<file path="config.mk">
export PLATFORM = ihp-sg13g2
export DESIGN_NAME = operand_loader
export DESIGN_NICKNAME = d
export VERILOG_FILES = /design/src/rtl/operand_loader_pkg.sv /design/src/rtl/operand_loader_key_debounce.sv /design/src/rtl/operand_loader.sv
export SDC_FILE = /design/constraint.sdc
export NUM_CORES = 1
export LEC_CHECK = 0
export BUFFER_PORTS_ARGS = -buffer_cell sg13g2_buf_2
export CORE_AREA = 18 18 81 84
export CTS_CLUSTER_DIAMETER = 80
export DETAILED_ROUTE_END_ITERATION = 12
export DIE_AREA = 0 0 99 102
export PLACE_DENSITY_LB_ADDON = 0.1
export SYNTH_ARGS = -nofsm -noshare
export SYNTH_HDL_FRONTEND = slang
export SYNTH_SLANG_ARGS = --single-unit
</file>
<file path="constraint.sdc">
create_clock -name MAX10_CLK1_50 -period 0.9 [get_ports MAX10_CLK1_50]
set_input_delay 0.09 -clock MAX10_CLK1_50 [delete_from_list [all_inputs] [get_ports MAX10_CLK1_50]]
set_output_delay 0.09 -clock MAX10_CLK1_50 [all_outputs]
set_load 0.1 [all_outputs]
</file>
<file path="src/rtl/operand_loader_pkg.sv">
// rtl/operand_loader_pkg.sv - shared state encodings, mode codes and operand width for operand_loader
package operand_loader_pkg;

  localparam int OPERAND_W = 4;

  typedef enum logic [1:0] {
    S_A     = 2'b00,
    S_B     = 2'b01,
    S_MODE  = 2'b10,
    S_READY = 2'b11
  } state_t;

  localparam logic [1:0] SCOMP_UNSIGNED = 2'b10;
  localparam logic [1:0] SCOMP_SIGNED   = 2'b11;

endpackage

</file>
<file path="src/rtl/operand_loader_key_debounce.sv">
// rtl/operand_loader_key_debounce.sv - key synchronizer, debouncer and falling-edge press pulse
// Debounce counter present only when OPERAND_LOADER_DEBOUNCE_EN is defined.
module key_debounce #(
  parameter int DEBOUNCE_CYCLES = 500000
) (
  input  logic clk,
  input  logic rst,
  input  logic key_n,
  output logic press
);

  logic sync1;
  logic sync2;
  logic level;
  logic level_d;

  always_ff @(posedge clk) begin
    if (rst) begin
      sync1 <= 1'b1;
      sync2 <= 1'b1;
    end else begin
      sync1 <= key_n;
      sync2 <= sync1;
    end
  end

`ifdef OPERAND_LOADER_DEBOUNCE_EN
  localparam int CNT_W = $clog2(DEBOUNCE_CYCLES);

  logic [CNT_W-1:0] cnt;

  // Any bounce back to the accepted level restarts the stability count.
  always_ff @(posedge clk) begin
    if (rst) begin
      level <= 1'b1;
      cnt   <= '0;
    end else if (sync2 == level) begin
      cnt <= '0;
    end else if (cnt == CNT_W'(DEBOUNCE_CYCLES - 1)) begin
      level <= sync2;
      cnt   <= '0;
    end else begin
      cnt <= cnt + CNT_W'(1);
    end
  end
`else
  logic unused_debounce_cycles;

  assign level                  = sync2;
  assign unused_debounce_cycles = (DEBOUNCE_CYCLES > 1);
`endif

  always_ff @(posedge clk) begin
    if (rst) begin
      level_d <= 1'b1;
    end else begin
      level_d <= level;
    end
  end

  // One-cycle pulse on the accepted 1->0 transition only; releases are silent.
  assign press = level_d & ~level;

endmodule

</file>
<file path="src/rtl/operand_loader.sv">
// rtl/operand_loader.sv - button-stepped capture of two operands and comparison mode
// Debounce behaviour selected by OPERAND_LOADER_DEBOUNCE_EN.
module operand_loader
  import operand_loader_pkg::*;
#(
  parameter int DEBOUNCE_CYCLES = 500000
) (
  input  logic                 MAX10_CLK1_50,
  input  logic                 RESET,
  input  logic                 KEY_N,
  input  logic [OPERAND_W-1:0] SW,
  output logic [OPERAND_W-1:0] input1,
  output logic [OPERAND_W-1:0] input2,
  output logic [1:0]           scomp,
  output logic                 valid,
  output logic [1:0]           stage
);

  state_t state;
  logic   press;

  key_debounce #(
    .DEBOUNCE_CYCLES(DEBOUNCE_CYCLES)
  ) u_key_debounce (
    .clk   (MAX10_CLK1_50),
    .rst   (RESET),
    .key_n (KEY_N),
    .press (press)
  );

  // valid rises on the same edge scomp is written, so all three agree while it is high.
  always_ff @(posedge MAX10_CLK1_50) begin
    if (RESET) begin
      state  <= S_A;
      input1 <= '0;
      input2 <= '0;
      scomp  <= SCOMP_UNSIGNED;
      valid  <= 1'b0;
    end else if (press) begin
      case (state)
        S_A: begin
          input1 <= SW;
          state  <= S_B;
        end
        S_B: begin
          input2 <= SW;
          state  <= S_MODE;
        end
        S_MODE: begin
          scomp <= {1'b1, SW[0]};
          valid <= 1'b1;
          state <= S_READY;
        end
        S_READY: begin
          valid <= 1'b0;
          state <= S_A;
        end
      endcase
    end
  end

  assign stage = state;

endmodule

</file>
Word-level counts from Yosys, hierarchy flattened

Index checks and enable logic that the tools add are counted.

Register bits: 15
Latch bits: 0
Memory bits (writable): 0
Bits in read-only memories: 0
Bits of input ports: 7
Logic and storage cells: 21
Memories: 0

Add/subtract/negate cells: 0
$mul: 0
Div/mod/pow operators: 0
$lt $le $gt $ge: 0
Equality and inequality tests: 3
Shifts and indexed selects: 0
Multiplexer cells: 2
Bitwise operators: 2
Reductions and logical operators: 6

Operators with widths:

| cell                                                                   | number |
|---|---|
| 2-bit one-hot mux with 4 select lines                                  | 1 |
| 2-bit AND reduction                                                    | 4 |
| 2-bit equality test (second input constant)                            | 2 |
| 2-bit by 1-bit equality test with 1-bit output (second input constant) | 1 |
| 2-bit logical NOT                                                      | 1 |
| 1-bit one-hot mux with 2 select lines                                  | 1 |
| 2-bit nonzero test                                                     | 1 |
| 1-bit AND                                                              | 1 |
| 1-bit NOT                                                              | 1 |

Longest topological paths before layout

Gate-level depths: netlist of the first run.

Word-level depth: 3
Depth in mapped cells: 4
Mapped depth without buffers: 3

By module

A second synthesis of the first run with hierarchy kept.

Cells, all modules: 58
Area, all modules: 1212.0 um2

By module, submodules not included:

| module         | times used | cells an instance | area an instance (um2) |
|---|---|---|---|
| operand_loader | 1          | 50                | 1021.5 |
| key_debounce   | 1          | 8                 | 190.5 |

Worst setup path before layout of the first run

No wires, ideal clock.

Path type: register to register
Start point: register state[0], in the netlist stage[0]
End point: register input2[0]
Library setup time: 0.118 ns
Arrival time: 0.988 ns
Data required time: 0.782 ns
Slack: -0.206 ns
Stages on the path, launching flop included: 5
Buffers on the path: 1
Period minus slack after synthesis: 1.106 ns
Path through: dfrbpq_1 > nand3b_1 > or2_1 > buf_4 > mux2_1

Word-level cells in the longest chain between the ends: 2

RTL lines:

| element                                        | RTL line             | text |
|---|---|---|
| start: declaration                             | operand_loader.sv:19 | `state_t state;` |
| start signal: assignment                       | operand_loader.sv:34 | `state <= S_A;` |
| start signal: assignment                       | operand_loader.sv:43 | `state <= S_B;` |
| start signal: assignment                       | operand_loader.sv:47 | `state <= S_MODE;` |
| 2-bit by 1-bit equality test with 1-bit output | operand_loader.sv:40 | `case (state)` |
| 2-bit AND reduction (no source line)           | --                   |  |
| end signal: assignment                         | operand_loader.sv:36 | `input2 <= '0;` |
| end signal: assignment                         | operand_loader.sv:46 | `input2 <= SW;` |
| end: declaration                               | operand_loader.sv:13 | `output logic [OPERAND_W-1:0] input2,` |

No other way between the ends.
A chain may end at the register's enable or synchronous reset.

Final worst setup path of the first run

Start point: register u_key_debounce.sync2, in the netlist u_key_debounce.level
End point: register input1[0]

Word-level cells in the longest chain between the ends: 3

RTL lines:

| element                              | RTL line                          | text |
|---|---|---|
| start: declaration                   | operand_loader_key_debounce.sv:13 | `logic sync2;` |
| start signal: assignment             | operand_loader_key_debounce.sv:23 | `sync2 <= sync1;` |
| 1-bit NOT                            | operand_loader_key_debounce.sv:62 | `assign press = level_d & ~level;` |
| 1-bit AND                            | operand_loader_key_debounce.sv:62 |  |
| 2-bit AND reduction (no source line) | --                                |  |
| end signal: assignment               | operand_loader.sv:35              | `input1 <= '0;` |
| end signal: assignment               | operand_loader.sv:42              | `input1 <= SW;` |
| end: declaration                     | operand_loader.sv:12              | `output logic [OPERAND_W-1:0] input1,` |

No other way between the ends.

==> flow_summary.yaml, run 1 <==
global_routing:
  overflow: 0
  grt_usage_pct: 3.39
  grt_start_max_net_pins: 9
  grt_pass1_wl_mm: 3.33
  grt_pass1_vias: 490
  antenna_found_initial: 0
synthesis:
  synthFlopType: "dfrbpq_1"
  synth_area_um2: 1230
  yosys.cell_count.top_type: "dfrbpq_1"
  yosysTopAreaCell: "dfrbpq_1"
  synth_common_cells: "dfrbpq_1, nor2b_1, mux2_1"
  syn_avg_cell_area_um2: 21.5
  synth.area.top_cells: "dfrbpq_1, mux2_1, nor2b_1"
  synth_cell_types: 15
  synthCells: 57
  yosys.area.top_type_share_pct: 59.9
  ys_seq_elements: 15
  yosys_warnings: 1
  synth-seq-area-share_pct: 59.9
drt:
  drt_first_pass_iters: 2
  drc: 0
  wire_per_inst_um: 21.0
  via_per_inst: 4.60
  vias: 446
  wirelength_mm: 2.04
  drt_iter0_drc: 24
  ant_nets: 0
clocking:
  ctsHtreeMaxLevel: 2
  clock-root-buffer: "buf_2"
  cts_tree: "built"
  cts_sinks: 15
  clock_latency_ns: 0.18
  postCtsHoldBufs: 0
  clkTransAtPathRegs_ns: 0.05
  cts_buffers: 5
  clk_path_buf_depth: 2
cells_and_area:
  synthToLayoutAreaGrowth_pct: 27.2
  nets: 103
  seq_area_um2: 738
  fill_cells: 268
  fin_util_pct: 38.9
  final_cells: 97
  design_area_um2: 1560
  multi_input_area_um2: 439
  drive_above_1_share_pct: 29.9
  n_antenna_cell: 0
die:
  start_util_pct: 30.6
  nWellTaps: 0
  core_area_um2: 4010
  die_h_um: 102
  ios: 20
  rows: 17
  die-area_um2: 10100
  die_w_um: 99
run_status:
  run_status: "complete, no violations"
power:
  leakagePower_uw: 0.157
  pwr-share-comb_pct: 8.3
  p_switching_uw: 241
  seqPwrFrac_pct: 69.0
  p_int_uw: 1080
  power_density_nw_per_um2: 846
  p_clk_share_pct: 22.7
  ir_drop_mv: 5.04
  swShare_pct: 18.3
placed_design:
  dpl-instance-area_um2: 1470
  place_congestion: 0.470
  placed_cells: 88
  pre_cts_slack_ns: 0.0173
  port_buffers: 18
sta:
  worstMarginPinSlew_ns: 0.216
  maxSlewViolCount: 0
  timing.final.ws_setup_ns: 0.0742
  final_hold_viol_count: 0
  fin_setup_tns_ns: 0
  fmax_mhz: 1210
  fanout_violations: 0
  finalSetupViolCount: 0
  clock_skew_ns: 0.00579
  rsz0062_at_grt: "false"
  post-route-period-util_pct: 91.8
  fin_crit_ns: 0.826
  max-slew-margin-rel_pct: 91.4
setup_path:
  crit_type: "flip-flop to flip-flop"
  cp.arrival_ns: 0.90
  start_kind: "flip-flop"
  cp-end-kind: "flip-flop"
  required_ns: 0.97
  path_max_fanout: 4
flow_run:
  maxCapViolations: 0
worst_hold_path:
  hp-class: "input pin to flip-flop"
routing by layer:
| metal | GRT usage, % | vias to the layer above | routed length [µm] |
|---|---|---|---|
| Metal1 | - | 258 | - |
| Metal2 | 8.60 | 186 | 1130 |
| Metal3 | 5.28 | 2 | 891 |
| Metal4 | 0 | 0 | 16 |
| Metal5 | 0 | - | 0 |
flip-flops by register name, summed over array words and instances, names as in the netlist:
register	flops
u_key_debounce.sync1	1
u_key_debounce.level	1
scomp	1
u_key_debounce.level_d	1
input2	4
stage	2
input1	4
valid	1
cells by family (layout without fill, tap and decap cells):
group | Yosys count | in the layout | synth area share, %
AO/OA/AOI/OAI | 2 | 2 | 1.48
buffers and inverters | 4 | 29 | 4.14
multiplexers | 9 | 9 | 13.3
other | 1 | 16 | 0.592
XOR/XNOR | 1 | 1 | 1.18
flip-flops | 15 | 15 | 59.9
AND/OR/NAND/NOR | 25 | 25 | 19.4
timing repair:
item	in CTS	in global routing
setup endpoints to repair	3	2
resized for setup	0	1
setup buffers	1	0
pin swaps	1	0
cell usage in the layout, fill, tap and decap left out:
cell type,netlist,final
buf_1,1,4
a21oi_1,2,2
nand3b_1,2,2
dfrbpq_1,15,13
nor2b_1,13,13
nand2_1,2,2
dfrbpq_2,0,2
mux2_1,9,9
or2_2,1,1
nand2b_2,0,1
buf_2,0,23
or2_1,4,4
inv_1,0,1
tiehi,1,16
nor3_2,1,1
buf_8,0,1
nor2_1,1,1
xor2_1,1,1
power groups by stage:
stage / clock, µW / combinational, µW / sequential [µW]
floorplan: 0 / 49.8 / 958
global placement: 0 / 104 / 923
detailed placement: 0 / 104 / 923
CTS: 316 / 109 / 909
global route: 355 / 118 / 909
finish: 300 / 109 / 910
through the flow:
step                      hold slack, ns  total power (µW)
after floorplan                    0.195              1010
after global placement             0.256              1030
after detailed placement           0.255              1030
after CTS                         0.0587              1330
after global routing              0.0537              1380
final                             0.0667              1320
worst max-delay path, cell delays in order, from the launching register on:
cell,delay [ns]
dfrbpq_1,0.21
nand2b_2,0.13
nor3_2,0.11
buf_8,0.10
mux2_1,0.16
worst paths after layout:
| kind | startpoint | end | cells after the start | slack, ns |
|---|---|---|---|---|
| worst max-delay path | u_key_debounce.level$_SDFF_PP1_ | input1[0]$_SDFFE_PP0P_ | 4 | 0.07 |
| worst min-delay path | KEY_N | u_key_debounce.sync1$_SDFF_PP1_ | 2 | 0.07 |
| worst max register to register | u_key_debounce.level$_SDFF_PP1_ | input1[0]$_SDFFE_PP0P_ | 4 | 0.07 |
| worst min register to register | u_key_debounce.sync1$_SDFF_PP1_ | u_key_debounce.level$_SDFF_PP1_ | 1 | 0.30 |
final cells by class:
| type | count | share of cell area [%] |
|---|---|---|
| repair buffers | 21 | 12.9 |
| flip-flops and latches | 15 | 47.3 |
| clock buffers | 7 | 3.84 |
| clock inverters | 1 | 0.349 |
| multi-input cells | 37 | 28.1 |
| tie cells | 16 | 7.44 |
(Power assumes the default switching activity.)
==> run 2, diff against run 1 <==
--- a/config.mk
+++ b/config.mk
@@ -13,4 +13,5 @@
 export PLACE_DENSITY_LB_ADDON = 0.1
 export SYNTH_ARGS = -nofsm -noshare
 export SYNTH_HDL_FRONTEND = slang
+export SYNTH_HIERARCHICAL = 1
 export SYNTH_SLANG_ARGS = --single-unit
==> run 2 against run 1 <==
Flip-flop and latch count unchanged. Critical path depth did not move. Maximum frequency down 1.4%. Non-clock buffer count up 9. Largest cell class unchanged.
==> flow_summary.yaml, run 2 <==
cells_and_area:
  nets: 113
  layout.cells.most_common: "buf_2"
  fill_cells: 263
  drive_above_1_share_pct: 28.0
  n_antenna_cell: 0
  synthToLayoutAreaGrowth_pct: 32.8
  mostFrequentLayoutCells: "buf_2, tiehi, nor2b_1, dfrbpq_1, buf_1"
sta:
  worstMarginPinSlew_ns: 0.216
  finalSetupViolCount: 0
  post-route-period-util_pct: 93.1
  clock_skew_ns: 0.00676
  max-slew-margin-rel_pct: 91.4
  rsz0062_at_grt: "true"
  whs_ns: 0.0623
  maxSlewViolCount: 0
  final_hold_viol_count: 0
  fmax_mhz: 1190
  fin_crit_ns: 0.838
  fin_setup_tns_ns: 0
  fanout_violations: 0
setup_path:
  cp.arrival_ns: 0.90
  crit_type: "flip-flop to flip-flop"
  cp_slowest_cell: "dfrbpq_1"
  crit_chain: "nor2b_2, nand3_1, buf_2, mux2_1"
  path_max_fanout: 4
  required_ns: 0.97
  slowest_delay_ns: 0.18
  start_kind: "flip-flop"
  cp-end-kind: "flip-flop"
drt:
  wirelength_metal2_mm: 1.09
  wl_metal4_um: 10
  wirelength_mm: 1.98
  drt_first_pass_iters: 3
  wl_metal3_um: 883
  ant_nets: 0
  via_per_inst: 4.22
  drc: 0
  vias: 452
  drt_iter0_drc: 12
  wire_per_inst_um: 18.5
clocking:
  clock_latency_ns: 0.19
  ctsHtreeMaxLevel: 2
  cts_tree: "built"
  clock-root-buffer: "buf_2"
  cts_sinks: 15
  clkTransAtPathRegs_ns: 0.05
  cts_buffers: 5
  clk_path_buf_depth: 2
worst_hold_path:
  hp-class: "input pin to flip-flop"
power:
  ir_drop_mv: 3.45
  power_density_nw_per_um2: 821
  leakagePower_uw: 0.156
die:
  die_h_um: 102
  rows: 17
  ios: 20
  core_area_um2: 4010
  nWellTaps: 0
  die_w_um: 99
  start_util_pct: 30.2
  die-area_um2: 10100
global_routing:
  grt_usage_pct: 3.07
  antenna_found_initial: 0
  grt_start_max_net_pins: 9
  grt_pass1_vias: 473
  grt_pass1_wl_mm: 3.01
  overflow: 0
synthesis:
  synth_common_cells: "dfrbpq_1, nor2b_1, mux2_1"
  yosysTopAreaCell: "dfrbpq_1"
  synth-seq-area-share_pct: 60.6
  synth.area.top_cells: "dfrbpq_1, mux2_1, nor2b_1"
  synth_area_um2: 1210
  ys_seq_elements: 15
  yosys_warnings: 4
  yosys.area.top_type_share_pct: 60.6
  synthFlopType: "dfrbpq_1"
  yosys.cell_count.top_type: "dfrbpq_1"
  syn_avg_cell_area_um2: 20.9
  synth_cell_types: 16
  synthCells: 58
placed_design:
  port_buffers: 18
  place_congestion: 0.471
  dp_hpwl_mm: 1.51
run_status:
  run_status: "complete, no violations"
flow_run:
  maxCapViolations: 0
## run 2: final timing paths
path,slack (ns),from,endpoint,cells past startpoint
max,0.06,u_key_debounce/level_d$_SDFF_PP1_,input2[0]$_SDFFE_PP0P_,4
min,0.06,KEY_N,u_key_debounce/sync1$_SDFF_PP1_,2
min reg2reg,0.30,u_key_debounce/sync1$_SDFF_PP1_,u_key_debounce/level$_SDFF_PP1_,1
max reg2reg,0.06,u_key_debounce/level_d$_SDFF_PP1_,input2[0]$_SDFFE_PP0P_,4
## run 2: final cells by class
class	instances	area, µm²	share of cell area [%]
Inverter	3	21.8	1.35
Clock inverter	1	5.44	0.338
Sequential cell	15	738	45.9
Multi-Input combinational cell	35	414	25.7
Timing Repair Buffer	30	254	15.8
Clock buffer	7	59.9	3.72
Tie cell	16	116	7.22
## run 2: cell families after synthesis
kind of cell    Yosys count  share of synthesized area, %
xor+xnor                  1                          1.20
simple gates             21                          16.2
mux                       9                          13.5
buf+inv                   6                          4.34
flops                    15                          60.6
compound gates            4                          2.99
other cells               2                          1.20
## run 2: stage by stage
step	instance area [µm²]	util, %	setup WS (ns)	power, µW	instances
after global placement	1520	37.8	-0.00827	1030	96
after global routing	1610	40.1	-0.0294	1370	107
after detailed placement	1520	37.8	-0.0518	1030	96
after floorplan	1320	-	0.0111	1000	72
final	1610	40.1	0.0624	1320	107
after CTS	1610	40.1	0.0360	1330	107
## run 2: layer usage
metal / GRT usage, % / up-vias / part of all wire [%]
Metal5: 0 / - / 0
Metal3: 4.98 / 2 / 45
Metal2: 7.52 / 172 / 55
Metal4: 0 / 0 / 0.50
Metal1: - / 278 / -
## run 2: where the power goes
group / internal, µW / switching (µW) / total [µW]
Combinational: 37.1 / 75.3 / 112
Sequential: 904 / 6.00 / 910
Clock: 138 / 161 / 299
Total: 1080 / 243 / 1320
## run 2: timing repair
action	4_1_cts	5_1_grt
pin swaps	1	1
setup endpoints to repair	7	3
resized for setup	1	0
setup buffers	3	0
hold buffers	0	0
endpoints found under the hold margin	0	0
## run 2: critical path: cells and delay by family, from the launching register on
family	cells	cell delay, ns
buf+inv	1	0.14
flops	1	0.18
mux	1	0.14
simple gates	2	0.27
==> run 3, diff against run 2 <==
==> constraint.sdc (replaced) <==
create_clock -name MAX10_CLK1_50 -period 0.9 [get_ports MAX10_CLK1_50]
set_input_delay 0.09 -clock MAX10_CLK1_50 [delete_from_list [all_inputs] [get_ports MAX10_CLK1_50]]
set_output_delay 0.09 -clock MAX10_CLK1_50 [all_outputs]
set_load 0.005 [all_outputs]
==> run 3 against run 2 <==
Clock power decreased by 12%. Cell count decreased by 4.7%. Sequential power about the same. Clock skew decreased by 0.0041 ns. Final area decreased by 1.5%. Die area unchanged. Critical path depth increased by 1. Wire length decreased by 2.2%. Count of clock-buffer cells in the layout decreased by 2. Critical endpoint is now input1[0]$_SDFFE_PP0P_.
==> flow_summary.yaml, run 3 (synthesis results as in run 2) <==
clocking:
  ctsHtreeMaxLevel: 2
  clock_latency_ns: 0.18
  cts_sinks: 15
  cts_buffers: 5
  postCtsHoldBufs: 0
  cts_tree: "built"
  clk_path_buf_depth: 2
  clock-root-buffer: "buf_2"
  clkTransAtPathRegs_ns: 0.05
power:
  leakagePower_uw: 0.158
  fin_total_pwr_uw: 1240
  ir_drop_mv: 3.58
  power_density_nw_per_um2: 783
cells_and_area:
  mostFrequentLayoutCells: "buf_2, tiehi, dfrbpq_1"
  nets: 110
  fill_cells: 261
  design_area_um2: 1590
  final_cells: 102
  synthToLayoutAreaGrowth_pct: 30.8
  drive_above_1_share_pct: 28.4
  layout.cells.most_common: "buf_2"
  n_antenna_cell: 0
setup_path:
  crit_chain: "nor2b_2, inv_4, nor3_2, buf_8, mux2_1"
  path_max_fanout: 4
  cp.arrival_ns: 0.89
  crit_type: "flip-flop to flip-flop"
  cp-end-kind: "flip-flop"
  cp_slowest_cell: "dfrbpq_1"
  ff2ff_setup_slack_ns: 0.08
  critical_path.top_delay_family: "simple AND/OR/NAND/NOR gates"
  critical_path_buf_inv_count: 2
  start_kind: "flip-flop"
  slowest_delay_ns: 0.18
  required_ns: 0.97
sta:
  finalSetupViolCount: 0
  fin_setup_tns_ns: 0
  clock_skew_ns: 0.00262
  post-route-period-util_pct: 91.4
  fanout_violations: 0
  fmax_mhz: 1220
  fin_crit_ns: 0.822
  final_hold_viol_count: 0
  rsz0062_at_grt: "false"
  worstMarginPinSlew_ns: 0.144
  maxSlewViolCount: 0
  max-slew-margin-rel_pct: 94.2
global_routing:
  use_metal4_pct: 0
  use_metal3_pct: 5.43
  gr-usage-metal2_pct: 7.19
  grt_start_max_net_pins: 9
  grt_usage_pct: 3.12
  grt_pass1_wl_mm: 3.10
  grt_pass1_vias: 495
  antenna_found_initial: 0
  busiest_layer: "Metal2"
  overflow: 0
drt:
  drc: 0
  via_per_inst: 4.50
  drt_iter0_drc: 33
  drt_first_pass_iters: 3
  wire_per_inst_um: 19.0
  ant_nets: 0
  wirelength_mm: 1.94
  vias: 459
die:
  ios: 20
  die-area_um2: 10100
  start_util_pct: 30.2
  die_h_um: 102
  rows: 17
  die_w_um: 99
  core_area_um2: 4010
  nWellTaps: 0
placed_design:
  dp_hpwl_mm: 1.56
  dpl-instance-area_um2: 1510
  port_buffers: 18
  placed_cells: 95
  place_congestion: 0.470
flow_run:
  maxCapViolations: 0
worst_hold_path:
  hp-class: "input pin to flip-flop"
run_status:
  run_status: "complete, no violations"
-- run 3: report_power, final --
part	switching, µW	internal [µW]
registers	5.72	904
clock network	149	113
logic	32.0	38.0
-- run 3: worst paths after layout --
kind | end | depth (start not counted) | startpoint
min | u_key_debounce/sync1$_SDFF_PP1_ | 2 | KEY_N
min reg2reg | u_key_debounce/level$_SDFF_PP1_ | 1 | u_key_debounce/sync1$_SDFF_PP1_
max | input1[0]$_SDFFE_PP0P_ | 5 | u_key_debounce/level_d$_SDFF_PP1_
max reg2reg | input1[0]$_SDFFE_PP0P_ | 5 | u_key_debounce/level_d$_SDFF_PP1_
-- run 3: timing repair --
item	in CTS	in global routing
gates cloned	0	0
gates resized for setup	1	0
setup endpoints to repair	7	4
pin swaps	0	1
setup buffers	0	1
-- run 3: final cells by class --
class / instances / area [µm²] / area share (%)
clock inverter: 1 / 5.44 / 0.343
multi-input combinational: 35 / 414 / 26.1
timing repair buffer: 27 / 249 / 15.7
tie: 16 / 116 / 7.32
sequential: 15 / 735 / 46.3
clock buffer: 5 / 45.4 / 2.86
inverter: 3 / 21.8 / 1.37
-- run 3: worst reg2reg max path: stages, from the launching register on --
cell	delay, ns
dfrbpq_1	0.18
nor2b_2	0.14
inv_4	0.04
nor3_2	0.09
buf_8	0.11
mux2_1	0.15
-- run 3: per-layer routing --
| layer | wire length (µm) | vias up |
|---|---|---|
| Metal5 | 0 | - |
| Metal4 | 0 | 0 |
| Metal3 | 906 | 0 |
| Metal2 | 1030 | 186 |
| Metal1 | - | 273 |
-- run 3: metrics by stage --
step	hold WS (ns)	util (%)	setup slack (ns)
2_1_floorplan	0.195	-	0.0143
3_3_place_gp	0.254	37.6	-0.00937
3_5_place_dp	0.258	37.6	-0.0218
4_1_cts	0.0624	39.0	0.0308
5_1_grt	0.0551	39.5	0.0277
6_report	0.0657	39.5	0.0776
